--- src/rtl/escalonador_escrita_if.sv ---
// escalonador_escrita_if: issue-stage, write-back and register-bank signals of the write-back controller.
//   issue side : reserva, reservaReg, leitura1, leitura2 -> stall
//   port A/B   : wbX_valid, wbX_reg, wbX_data -> wbX_ready
//   bank side  : regWrite, escrita, dataWrite; status pendentes, erro
interface escalonador_escrita_if #(parameter int DATA_W = 32);
   logic              reserva;
   logic [4:0]        reservaReg;
   logic [4:0]        leitura1;
   logic [4:0]        leitura2;
   logic              stall;
   logic              wbA_valid;
   logic [4:0]        wbA_reg;
   logic [DATA_W-1:0] wbA_data;
   logic              wbA_ready;
   logic              wbB_valid;
   logic [4:0]        wbB_reg;
   logic [DATA_W-1:0] wbB_data;
   logic              wbB_ready;
   logic              regWrite;
   logic [4:0]        escrita;
   logic [DATA_W-1:0] dataWrite;
   logic [5:0]        pendentes;
   logic              erro;
   modport master (
      output reserva, reservaReg, leitura1, leitura2,
      output wbA_valid, wbA_reg, wbA_data, wbB_valid, wbB_reg, wbB_data,
      input  stall, wbA_ready, wbB_ready, regWrite, escrita, dataWrite, pendentes, erro
   );
   modport slave (
      input  reserva, reservaReg, leitura1, leitura2,
      input  wbA_valid, wbA_reg, wbA_data, wbB_valid, wbB_reg, wbB_data,
      output stall, wbA_ready, wbB_ready, regWrite, escrita, dataWrite, pendentes, erro
   );
endinterface

--- src/rtl/escalonador_escrita.sv ---
// escalonador_escrita: shares the register bank write port between ALU (A) and load (B) write-backs,
// tracks pending destination registers and stalls issue on RAW/WAW hazards.
//   clk, rst : clock, synchronous active-high reset
//   bus      : escalonador_escrita_if.slave (issue, write-back ports, bank outputs, status)
module escalonador_escrita #(
   parameter int DATA_W       = 32,
   parameter bit PRIO_INICIAL = 1'b0
) (
   input logic                    clk,
   input logic                    rst,
   escalonador_escrita_if.slave   bus
);
   logic [31:0]       busy, busy_nxt;
   logic              ptr, stall, both, ga, gb, xfer;
   logic [4:0]        xreg;
   logic [DATA_W-1:0] xdata;
   logic [5:0]        cnt;

   // busy[0] is never set, so r0 reads and reservations cannot stall
   assign stall         = busy[bus.leitura1] | busy[bus.leitura2] | (bus.reserva & busy[bus.reservaReg]);
   assign both          = bus.wbA_valid & bus.wbB_valid;
   assign ga            = bus.wbA_valid & (!bus.wbB_valid | !ptr);
   assign gb            = bus.wbB_valid & (!bus.wbA_valid | ptr);
   assign xfer          = ga | gb;
   assign xreg          = ga ? bus.wbA_reg : bus.wbB_reg;
   assign xdata         = ga ? bus.wbA_data : bus.wbB_data;
   assign bus.stall     = stall;
   assign bus.wbA_ready = ga;
   assign bus.wbB_ready = gb;

   // clear before set: a same-edge reservation of the committed register keeps it busy
   always_comb begin
      busy_nxt = busy;
      if (xfer) busy_nxt[xreg] = 1'b0;
      if (bus.reserva && !stall) busy_nxt[bus.reservaReg] = 1'b1;
      busy_nxt[0] = 1'b0;
      cnt = '0;
      for (int i = 0; i < 32; i++) cnt = cnt + {5'd0, busy_nxt[i]};
   end

   always_ff @(posedge clk) begin
      if (rst) begin
         busy          <= '0;
         ptr           <= PRIO_INICIAL;
         bus.regWrite  <= 1'b0;
         bus.escrita   <= '0;
         bus.dataWrite <= '0;
         bus.pendentes <= '0;
         bus.erro      <= 1'b0;
      end else begin
         busy          <= busy_nxt;
         bus.pendentes <= cnt;
         ptr           <= ptr ^ both;
         bus.regWrite  <= xfer && (xreg != 5'd0);
         if (xfer) begin
            bus.escrita   <= xreg;
            bus.dataWrite <= xdata;
         end
         if (xfer && (xreg != 5'd0) && !busy[xreg]) bus.erro <= 1'b1;
      end
   end
endmodule

--- src/flat_wrapper.sv ---
// flat-port wrapper written by rule: the top's interface ports become plain ports
module escalonador_escrita_flat 
#(
   parameter int DATA_W       = 32,
   parameter bit PRIO_INICIAL = 1'b0
)
  (clk, rst, bus_reserva, bus_reservaReg, bus_leitura1, bus_leitura2, bus_wbA_valid, bus_wbA_reg, bus_wbA_data, bus_wbB_valid, bus_wbB_reg, bus_wbB_data, bus_stall, bus_wbA_ready, bus_wbB_ready, bus_regWrite, bus_escrita, bus_dataWrite, bus_pendentes, bus_erro);
  escalonador_escrita_if #(.DATA_W(DATA_W)) bus_i ();
  input logic clk;
  input logic rst;
  input wire logic [$bits(bus_i.reserva)-1:0] bus_reserva;
  input wire logic [$bits(bus_i.reservaReg)-1:0] bus_reservaReg;
  input wire logic [$bits(bus_i.leitura1)-1:0] bus_leitura1;
  input wire logic [$bits(bus_i.leitura2)-1:0] bus_leitura2;
  input wire logic [$bits(bus_i.wbA_valid)-1:0] bus_wbA_valid;
  input wire logic [$bits(bus_i.wbA_reg)-1:0] bus_wbA_reg;
  input wire logic [$bits(bus_i.wbA_data)-1:0] bus_wbA_data;
  input wire logic [$bits(bus_i.wbB_valid)-1:0] bus_wbB_valid;
  input wire logic [$bits(bus_i.wbB_reg)-1:0] bus_wbB_reg;
  input wire logic [$bits(bus_i.wbB_data)-1:0] bus_wbB_data;
  output wire logic [$bits(bus_i.stall)-1:0] bus_stall;
  output wire logic [$bits(bus_i.wbA_ready)-1:0] bus_wbA_ready;
  output wire logic [$bits(bus_i.wbB_ready)-1:0] bus_wbB_ready;
  output wire logic [$bits(bus_i.regWrite)-1:0] bus_regWrite;
  output wire logic [$bits(bus_i.escrita)-1:0] bus_escrita;
  output wire logic [$bits(bus_i.dataWrite)-1:0] bus_dataWrite;
  output wire logic [$bits(bus_i.pendentes)-1:0] bus_pendentes;
  output wire logic [$bits(bus_i.erro)-1:0] bus_erro;
  assign bus_i.reserva = bus_reserva;
  assign bus_i.reservaReg = bus_reservaReg;
  assign bus_i.leitura1 = bus_leitura1;
  assign bus_i.leitura2 = bus_leitura2;
  assign bus_i.wbA_valid = bus_wbA_valid;
  assign bus_i.wbA_reg = bus_wbA_reg;
  assign bus_i.wbA_data = bus_wbA_data;
  assign bus_i.wbB_valid = bus_wbB_valid;
  assign bus_i.wbB_reg = bus_wbB_reg;
  assign bus_i.wbB_data = bus_wbB_data;
  assign bus_stall = bus_i.stall;
  assign bus_wbA_ready = bus_i.wbA_ready;
  assign bus_wbB_ready = bus_i.wbB_ready;
  assign bus_regWrite = bus_i.regWrite;
  assign bus_escrita = bus_i.escrita;
  assign bus_dataWrite = bus_i.dataWrite;
  assign bus_pendentes = bus_i.pendentes;
  assign bus_erro = bus_i.erro;
  escalonador_escrita #(.DATA_W(DATA_W), .PRIO_INICIAL(PRIO_INICIAL)) u_core (.clk(clk), .rst(rst), .bus(bus_i));
endmodule
--- config.mk ---
export PLATFORM = ihp-sg13g2
export DESIGN_NAME = escalonador_escrita_flat
export DESIGN_NICKNAME = d
export VERILOG_FILES = /design/src/rtl/escalonador_escrita_if.sv /design/src/rtl/escalonador_escrita.sv /design/src/flat_wrapper.sv
export SDC_FILE = /design/constraint.sdc
export NUM_CORES = 1
export LEC_CHECK = 0
export BUFFER_PORTS_ARGS = -buffer_cell sg13g2_buf_2
export CORE_ASPECT_RATIO = 2
export CORE_UTILIZATION = 30
export DETAILED_ROUTE_END_ITERATION = 7
export RECOVER_POWER = 100
export SLEW_MARGIN = 20
export SYNTH_ARGS = -nofsm -noshare
export SYNTH_HDL_FRONTEND = slang
export SYNTH_SLANG_ARGS = --single-unit
--- constraint.sdc ---
create_clock -name clk -period 7.3 [get_ports clk]
set_input_delay 1.095 -clock clk [delete_from_list [all_inputs] [get_ports clk]]
set_output_delay 1.095 -clock clk [all_outputs]
set_load 0.1 [all_outputs]
==> metrics, run 1 <==
Hold Path Class reg -> reg; nature of the critical path endpoint flop; RR Startpoint u_core.busy[6]; Initial Utilization between 30% and 40%; # Max-Cap Violations 0; clock buffer count from CTS 17; synth unique cells 42; total wire length 34000 um; I/O pin count 142; wl on Metal2 18800 um; capturing point of the worst reg2reg path u_core.bus.pendentes[3]; most frequent CP cell xnor2_1; GRT Metal4 Usage under 10%; Max Fclk 0.181 GHz; Final Hold Vio Count 0; Ant. Diodes 0; RSZ-0062 raised after global routing no; final-layout fill cell count 2795; PwrDens around 90 mW/mm^2; CP Class in -> reg; area grow syn2layout 16.2%; design area 0.0146 mm^2; switching pwr 0.315 mW; largest net degree at the start of global routing 17; Hold Slack 0.307 ns; clock buffer depth 2; share of cells above drive strength 1 a little over a tenth; vias in the first global route 6736; hold path startpoint u_core.bus.dataWrite[14]; well-tap cell count 0; drt wl/cell 31.0 um; worst skew pair latency between 0.2 and 0.25 ns; Clock Skew 0.0105 ns; first-pass GRT wire length 49700 um; CTS tree built; hold-fix buffers at CTS 0; Reg power frac around 45%; worst slew pin tran between 0.5 and 0.6 ns; setup tns final 0 ns; worst hold path depth 2; post-CTS setup buffers 0; slew margin rel. 76.1%; status complete, but fails checks; CP arrival between 5 and 6 ns; Via density between 6 and 7; most frequent cells in the layout nor2_1, buf_1, buf_2, o21ai_1; CP Launch Type primary input; DR WL Metal3 11600 um; core region area 0.0415 mm^2; CP max-delay cell nor3_1; sw frac between 20% and 30%; Max Slew Vio Count 0; leakage power figure 1730 nW; Post-layout nets roughly 1200; PortBufs 140; GRT Max-Usage Layer Metal2; commonest non-fill, non-tap cell in the layout nor2_1; worst-path maximum fanout 8; Worst Hold Path EP u_core.bus.dataWrite[14]; required time worst endpoint 7.40 ns; vias ~7200; ANT nets after route 0; clk slew on worst S/H paths 0.02 ns; total track usage 7.66%; Pint approximately 1 mW; synthesized area between 0.01 and 0.015 mm^2; Avg Synthesized Cell Area 14.2 um^2; cells along the critical path buf_1 > buf_1 > mux2_1 > a221oi_1 > or4_1 > and4_1 > nand4_1 > nor3_1 > a21o_1 > xnor2_1 > nand2_1 > mux2_1 > or4_1 > xnor2_1 > xnor2_1 > buf_1 > xor2_1 > xnor2_1 > nor3_1 > nor3_1 > a21o_2 > mux2_1; grt Metal2 use roughly 22%; Yosys warning total 1; main flop type after synthesis dfrbpq_1; Cell Area, Placed around 0.014 mm^2; flops & latches, synth 76; Std-Cell Rows 76; R2R Setup Slk 2.79 ns; Metal4 wire len 3520 um; total gr overflow 0; initial antenna violation count 0; die width 180 um; drt initial violations around 580; Comb pwr share 18.5%; CTS sink cnt 76; final setup fails 0; crit path time final 5.51 ns; sequential-to-total area share from yosys stat between 20% and 30%; post-CTS sizing 0; final RePlAce weighted congestion 0.580; failing checks fanout limit; Final Cycle Share roughly 76%; share of total power in the clock network 36.5%; DRT Pass-1 Iters 5; CP peak stage delay 0.55 ns; peak supply drop 6.59 mV; Root Driver buf_16; worst r2r path cells 20; DR DRC count 0; Die ar. approximately 0.06 mm^2; H-tree depth 4; Metal3 Use GR 8.84%; DPL Wire Length 28500 um; Synth Instances 888; die height approximately 320 um; max-fanout violation count 1
-- kinds of logic (layout without fill, tap and decap cells) --
group	count (synthesis)	after routing	share of synthesized area, %
AND/OR/NAND/NOR	399	399	27.3
flip-flops	76	76	29.6
AO/OA/AOI/OAI	174	174	14.0
multiplexers	85	85	15.9
XOR/XNOR	48	48	5.54
other	2	77	0.115
buffers and inverters	104	235	7.51
-- power by group through the flow --
stage | Combinational, mW | Clock, mW | Sequential (mW)
2_1_floorplan | 0.131 | 0 | 0.659
3_3_place_gp | 0.247 | 0 | 0.598
3_5_place_dp | 0.248 | 0 | 0.599
4_1_cts | 0.249 | 0.488 | 0.595
5_1_grt | 0.262 | 0.505 | 0.596
6_report | 0.244 | 0.483 | 0.594
-- area by class of cell --
cell class | count | area, um^2 | area share [%]
Clock buffer | 17 | 771 | 5.28
Inverter | 27 | 149 | 1.02
Timing Repair Buffer | 187 | 1520 | 10.4
Tie cell | 77 | 559 | 3.82
Clock inverter | 4 | 21.8 | 0.149
Sequential cell | 76 | 3720 | 25.5
Multi-Input combinational cell | 706 | 7870 | 53.9
-- Yosys cell counts (3+ instances only) --
| library cell | count | share of area [%] |
|---|---|---|
| nand2_1 | 54 | 3.1 |
| buf_2 | 10 | 0.72 |
| nor4_1 | 10 | 0.87 |
| and2_1 | 20 | 1.4 |
| or3_1 | 6 | 0.61 |
| a21o_1 | 17 | 1.7 |
| nand3_1 | 16 | 1.2 |
| a21oi_1 | 42 | 3.0 |
| dfrbpq_1 | 76 | 30 |
| o21ai_1 | 78 | 5.6 |
| nor3_2 | 3 | 0.39 |
| inv_1 | 25 | 1.1 |
| nor2b_1 | 22 | 1.6 |
| a21o_2 | 3 | 0.35 |
| nor3_1 | 54 | 3.9 |
| buf_1 | 49 | 2.8 |
| a221oi_1 | 13 | 1.5 |
| buf_8 | 5 | 0.94 |
| nand2b_1 | 22 | 1.6 |
| xor2_1 | 15 | 1.7 |
| or4_1 | 4 | 0.46 |
| a22oi_1 | 21 | 1.8 |
| nor2_1 | 144 | 8.3 |
| and4_1 | 4 | 0.46 |
| nand4_1 | 10 | 0.87 |
| or2_1 | 17 | 1.2 |
| mux2_1 | 62 | 8.9 |
| mux4_1 | 23 | 7.0 |
| nand2_2 | 3 | 0.26 |
| buf_4 | 12 | 1.4 |
| and3_1 | 4 | 0.40 |
| xnor2_1 | 33 | 3.8 |
-- stage by stage --
stage | utilization [%] | std cells | power, mW | setup slack [ns]
floorplan | - | 963 | 0.790 | 3.09
global placement | 33.6 | 1073 | 0.845 | 1.99
detailed placement | 33.6 | 1073 | 0.847 | 1.89
CTS | 35.5 | 1094 | 1.33 | 2.13
global route | 35.2 | 1094 | 1.36 | 1.46
finish | 35.2 | 1094 | 1.32 | 1.79
-- per-layer routing --
layer | vias up | part of all wire, %
Metal1 | 3505 | -
Metal2 | 3298 | 55
Metal3 | 392 | 34
Metal4 | 12 | 10
Metal5 | - | 0.25
-- flip-flops by register name (all words and copies together) (netlist names) --
register              count
u_core.busy              31
u_core.ptr                1
u_core.bus.regWrite       1
u_core.bus.pendentes      5
u_core.bus.escrita        5
u_core.bus.dataWrite     32
u_core.bus.erro           1
-- worst max-delay path by stage --
stage                            startpoint                       to  slack [ns]  depth (start not counted)
after floorplan           bus_reservaReg[0]  u_core.bus.pendentes[3]        3.09                         22
after global placement      bus_leitura1[1]  u_core.bus.pendentes[3]        1.99                         23
after detailed placement    bus_leitura1[1]  u_core.bus.pendentes[4]        1.89                         23
after CTS                   bus_leitura1[1]  u_core.bus.pendentes[4]        2.13                         23
after global routing        bus_leitura1[1]  u_core.bus.pendentes[3]        1.46                         22
final                       bus_leitura1[1]  u_core.bus.pendentes[3]        1.79                         22
-- critical path, delay by kind of cell --
family	cells	cell delay, ns
AND/OR/NAND/NOR	8	1.91
XOR/XNOR	5	0.95
AO/OA/AOI/OAI	3	0.59
buffers and inverters	3	0.54
multiplexers	3	0.52
(Power assumes the default switching activity.)
==> run 2: changes to the inputs <==
- clock period: 7.3 -> 5.44 ns (I/O delays scaled with it)
==> run 2 against run 1 <==
Routed wire length is 1.4% higher. Design area is 0.37% higher. The run still ends with fanout limit unresolved. Die area stayed put. Critical endpoint unchanged. Critical path type unchanged. Critical path depth is 1 higher. Power is 34% higher. Combinational power is 35% higher.
==> metrics, run 2 (synthesis results as in run 1) <==
Clock Skew 0.0106 ns (+0.0000889 ns); drt initial violations 725 (+26%); total gr overflow 0 (unchanged); clock buffer depth 2 (unchanged); drt wl/cell 31.3 um (+0.85%); CP Launch Type primary input; ANT nets after route 0 (unchanged); Final Non-Filler Cells 1100 (+0.55%); failing checks fanout limit; crit path time final 4.93 ns; post-CTS setup buffers 0 (unchanged); Final Cycle Share 90.7%; well-tap cell count 0 (unchanged); leakage power figure 1730 nW (about the same); RR Startpoint u_core.busy[20]; vias in the first global route 6853 (+1.7%); cells along the critical path buf_1 > buf_1 > mux2_1 > a221oi_1 > or4_1 > and4_1 > nand4_1 > buf_1 > buf_1 > o21ai_1 > xnor2_1 > xnor2_1 > xor2_1 > xnor2_1 > nand2b_1 > a21o_2 > xnor2_1 > xor2_1 > xnor2_1 > a21oi_1 > nor3_1 > a21o_2 > mux2_1; Root Driver buf_16; area grow syn2layout 16.6%; status complete, but fails checks; Max Slew Vio Count 0 (unchanged); capturing point of the worst reg2reg path u_core.bus.pendentes[3]; PwrDens 121 mW/mm^2 (+34%); Initial Utilization 30.3% (unchanged); vias 7339 (+1.8%); PortBufs 140 (unchanged); H-tree depth 4 (unchanged); nature of the critical path endpoint flop; worst skew pair latency 0.22 ns (about the same); I/O pin count 142 (unchanged); initial antenna violation count 0 (unchanged); Max Fclk 0.203 GHz; hold-fix buffers at CTS 0 (unchanged); CP peak stage delay 0.37 ns (-0.18 ns); post-CTS sizing 0 (unchanged); die width 180 um (unchanged); largest net degree at the start of global routing 17 (unchanged); CP Class in -> reg; Power Total 1.77 mW (+34%); total wire length 34400 um (+1.4%); worst-path maximum fanout 8 (unchanged); Post-layout nets 1192 (+0.51%); sequential cell area 0.00372 mm^2 (unchanged); RSZ-0062 raised after global routing no; Std-Cell Rows 76 (unchanged); Die ar. 0.0584 mm^2 (unchanged); clk slew on worst S/H paths 0.02 ns (about the same); final-layout fill cell count 2806 (+0.39%); Worst Setup SP bus_leitura1[1]; setup tns final 0 ns (unchanged); DPL Wire Length 28900 um (+1.7%); # Max-Cap Violations 0 (unchanged); commonest non-fill, non-tap cell in the layout nor2_1; max reg flops 32 (unchanged); final setup fails 0 (unchanged); core region area 0.0415 mm^2 (unchanged); slew margin rel. 76.5% (+0.37 points); Top Registers u_core.bus.dataWrite x32, u_core.busy x31; DRT Pass-1 Iters 5 (unchanged); final RePlAce weighted congestion 0.605 (+4.4%); DR DRC count 0 (unchanged); Reg with most FFs u_core.bus.dataWrite; worst slew pin tran 0.590 ns (-0.00929 ns); share of cells above drive strength 1 10.7% (+0.22 points); CTS tree built; area of the multi-input gates 0.00788 mm^2 (+0.12%); die height 325 um (unchanged); total track usage 7.76% (+0.099 points); clock buffer count from CTS 17 (unchanged); CP arrival 5.04 ns (-0.58 ns); Ant. Diodes 0 (unchanged); Final Hold Vio Count 0 (unchanged); Hold Path Class reg -> reg; CP max-delay cell nand4_1; R2R Setup Slk 1.25 ns (-1.54 ns); Via density 6.67 (+1.3%); peak supply drop 2.07 mV (-69%); Placed Cells incl. Taps 1079 (+0.56%); required time worst endpoint 5.54 ns (-1.86 ns); most frequent cells in the layout nor2_1, buf_1, buf_2, o21ai_1; Worst setup endpoint u_core.bus.pendentes[3]; most frequent CP cell xnor2_1; worst r2r path cells 21 (+5.0%); CTS sink cnt 76 (unchanged); first-pass GRT wire length 50300 um (+1.2%); max-fanout violation count 1 (unchanged)
-- run 2: cell count changes in the layout (fill, tap and decap cells not counted), sizes merged --
cell / delta
buf: +6
-- run 2: cell type report --
| type | instances | share of cell area [%] |
|---|---|---|
| inverter | 27 | 1.01 |
| multi-input combinational | 706 | 53.7 |
| timing repair buffer | 193 | 10.7 |
| clock buffer | 17 | 5.26 |
| sequential | 76 | 25.4 |
| tie | 77 | 3.81 |
| clock inverter | 4 | 0.148 |
-- run 2: layer usage --
metal	GRT usage [%]	vias up	routed length, um
Metal5	0	-	48
Metal3	8.76	421	11600
Metal2	22.3	3392	18800
Metal4	1.24	9	3990
Metal1	-	3517	-
-- run 2: power breakdown --
part	switching (mW)	total [mW]	internal [mW]
registers	0.00954	0.798	0.788
logic	0.220	0.329	0.109
clock network	0.192	0.646	0.452
-- run 2: metrics by stage --
step / util, % / instance area (um^2) / hold slack (ns) / setup slack (ns)
after floorplan: - / 13100 / 0.335 / 1.51
after global placement: 33.7 / 14000 / 0.283 / 0.546
after detailed placement: 33.7 / 14000 / 0.295 / 0.471
after CTS: 35.6 / 14800 / 0.304 / 0.717
after global routing: 35.3 / 14700 / 0.325 / 0.220
final: 35.3 / 14700 / 0.300 / 0.508
-- run 2: worst min path at each step --
stage | startpoint | to | cells after the start
after global placement | u_core.bus.erro | u_core.bus.erro | 2
after detailed placement | u_core.bus.erro | u_core.bus.erro | 2
after CTS | u_core.bus.erro | u_core.bus.erro | 2
final | u_core.bus.erro | u_core.bus.erro | 2
after floorplan | u_core.ptr | u_core.ptr | 2
after global routing | u_core.bus.dataWrite[2] | u_core.bus.dataWrite[2] | 2
-- run 2: critical path: cells and delay by family --
kind	cells	cell delay [ns]
compound gates	5	0.79
xor+xnor	7	1.40
buf+inv	4	0.72
mux	2	0.36
simple gates	5	0.94
==> run 3: changes to the inputs <==
- GPL_TIMING_DRIVEN: unset -> 0
==> run 3 against run 2 <==
The run still ends with fanout limit unresolved. Clock skew is 0.0049 ns lower. Worst hold slack worse by 0.0044 ns. Die area did not move. Maximum frequency decreased by 2.2%. Highest routed layer unchanged. Clock-buffer cell count is the same. Largest power group unchanged. First-iteration DRC count rose by 8.1%. Non-clock buffer count increased by 49. Core utilization rose by 1.4 points. Routed wire length rose by 8.0%. Critical path depth rose by 2. Clock power is 0.8% higher. Critical path type unchanged.
==> metrics, run 3 (synthesis results as in run 1) <==
clk slew on worst S/H paths 0.03 ns (about the same); initial antenna violation count 0 (unchanged); largest net degree at the start of global routing 17 (unchanged); capturing point of the worst reg2reg path u_core.bus.pendentes[4]; Max Fclk 0.198 GHz (-2.2%); worst r2r path cells 26 (+24%); ANT nets after route 0 (unchanged); Reg power frac 44.2% (-0.8 points); crit path time final 5.04 ns (+0.111 ns); Worst Hold Path EP u_core.bus.erro; Ant. Diodes 0 (unchanged); die height 325 um (unchanged); CTS sink cnt 76 (unchanged); Top Layer Used Metal5; share of cells above drive strength 1 11.9% (+1.2 points); Clock Skew 0.00568 ns (-0.00491 ns); Post-layout nets 1241 (+4.1%); worst hold path depth 2 (unchanged); R2R Setup Slk 0.83 ns (-0.42 ns); PortBufs 129 (-7.9%); final setup fails 0 (unchanged); Max Slew Vio Count 0 (unchanged); core region area 0.0415 mm^2 (unchanged); vias in the first global route 7001 (+2.2%); most frequent cells in the layout nor2_1, buf_1, buf_2, o21ai_1; Std-Cell Rows 76 (unchanged); worst slew pin tran 0.456 ns (-0.134 ns); Core Util, Final 36.7% (+1.4 points); Final Cycle Share 92.7% (+2.0 points); final setup margin 0.397 ns (-0.111 ns); Metal4 wire len 5450 um (+37%); Hold Path Class reg -> reg; max reg flops 32 (unchanged); RR Startpoint u_core.ptr; pre-CTS setup slack 0.136 ns (-0.334 ns); area grow syn2layout 21.1%; leakage power figure 1700 nW (-1.5%); commonest non-fill, non-tap cell in the layout nor2_1; post-CTS setup buffers 0 (unchanged); CP Buf/Inv Count 6 (+2); total wire length 37200 um (+8.0%); CTS tree built; H-tree depth 4 (unchanged); CP max-delay cell nor3_2; # Max-Cap Violations 0 (unchanged); failing checks fanout limit; Cell Area, Placed 0.0145 mm^2 (+4.0%); Power Total 1.80 mW (+1.6%); worst-path maximum fanout 8 (unchanged); die width 180 um (unchanged); drt wl/cell 32.4 um (+3.4%); first-pass GRT wire length 53500 um (+6.4%); hold path startpoint u_core.bus.erro; Via density 6.63 (-0.61%); switching pwr 0.439 mW (+4.1%); wl on Metal2 20100 um (+7.0%); Crit path max-delay family simple AND/OR/NAND/NOR gates; DPL Wire Length 31700 um (+9.5%); drt initial violations 784 (+8.1%); RSZ-0062 raised after global routing no; CP arrival 5.12 ns (+0.08 ns); Top Registers u_core.bus.dataWrite x32, u_core.busy x31; Reg with most FFs u_core.bus.dataWrite; most frequent CP cell xnor2_1; clock buffer count from CTS 17 (unchanged); Root Driver buf_16; CP peak stage delay 0.27 ns (-0.10 ns); Final Hold Vio Count 0 (unchanged); hold-fix buffers at CTS 0 (unchanged); nature of the critical path endpoint flop; setup tns final 0 ns (unchanged); worst skew pair latency 0.22 ns (about the same); required time worst endpoint 5.51 ns (-0.03 ns); peak supply drop 2.13 mV (+3.0%); final RePlAce weighted congestion 0.544 (-10%); vias 7619 (+3.8%); share of total power in the clock network 36.1% (-0.3 points); DRT Pass-1 Iters 5 (unchanged); sw frac 24.4% (+0.58 points); post-CTS sizing 0 (unchanged); Die ar. 0.0584 mm^2 (unchanged); Initial Utilization 30.3% (unchanged); status complete, but fails checks; design area 0.0152 mm^2 (+3.9%); well-tap cell count 0 (unchanged); I/O pin count 142 (unchanged); max-fanout violation count 1 (unchanged); total gr overflow 0 (unchanged); slew margin rel. 81.8% (+5.3 points); Pint 1.36 mW (+0.87%); PwrDens 118 mW/mm^2 (-2.2%); clock buffer depth 2 (unchanged); final-layout fill cell count 2763 (-1.5%); total track usage 8.40% (+0.64 points); DR WL Metal3 11600 um (-0.14%); CP Class in -> reg; sequential cell area 0.00372 mm^2 (unchanged); Comb pwr share 19.6% (+1.0 points); DR DRC count 0 (unchanged); CP Launch Type primary input; area of the multi-input gates 0.00790 mm^2 (+0.23%)
==> run 3: tightest hold or removal path, stage by stage, from the launching register on <==
cell and delay [ns]:
dfrbpq_1 0.17, inv_1 0.03, a21oi_1 0.05
==> run 3: final cells by class <==
cell class,instances,share of cell area (%)
tie,77,3.67
inverter,27,1.06
clock buffer,17,5.06
timing repair buffer,165,8.84
multi-input combinational,706,51.8
clock inverter,4,0.143
sequential,76,24.4
buffer,77,4.97
==> run 3: worst max path at each step <==
stage	start	to	slack, ns	cells past startpoint
floorplan	bus_reservaReg[0]	u_core.bus.pendentes[3]	1.51	22
global placement	bus_leitura1[1]	u_core.bus.pendentes[4]	0.56	23
detailed placement	bus_leitura1[1]	u_core.bus.pendentes[4]	0.14	25
CTS	bus_leitura1[1]	u_core.bus.pendentes[4]	0.38	25
global route	bus_wbB_valid	u_core.bus.pendentes[4]	0.02	27
finish	bus_leitura1[1]	u_core.bus.pendentes[4]	0.40	25
==> run 3: power by group through the flow <==
stage / logic (mW) / registers (mW) / clock network, mW
6_report: 0.354 / 0.797 / 0.651
5_1_grt: 0.376 / 0.798 / 0.681
3_3_place_gp: 0.347 / 0.802 / 0
3_5_place_dp: 0.358 / 0.803 / 0
2_1_floorplan: 0.176 / 0.884 / 0
4_1_cts: 0.360 / 0.797 / 0.658
==> run 3: metrics by stage <==
step | hold slack [ns] | cells
final | 0.296 | 1149
after global routing | 0.320 | 1149
after CTS | 0.304 | 1148
after floorplan | 0.335 | 963
after detailed placement | 0.297 | 1127
after global placement | 0.283 | 1092
==> run 3: per-layer routing <==
metal / vias to the layer above / track usage [%]
Metal4: 10 / 2.40
Metal5: - / 0
Metal3: 485 / 8.66
Metal2: 3499 / 24.1
Metal1: 3625 / -
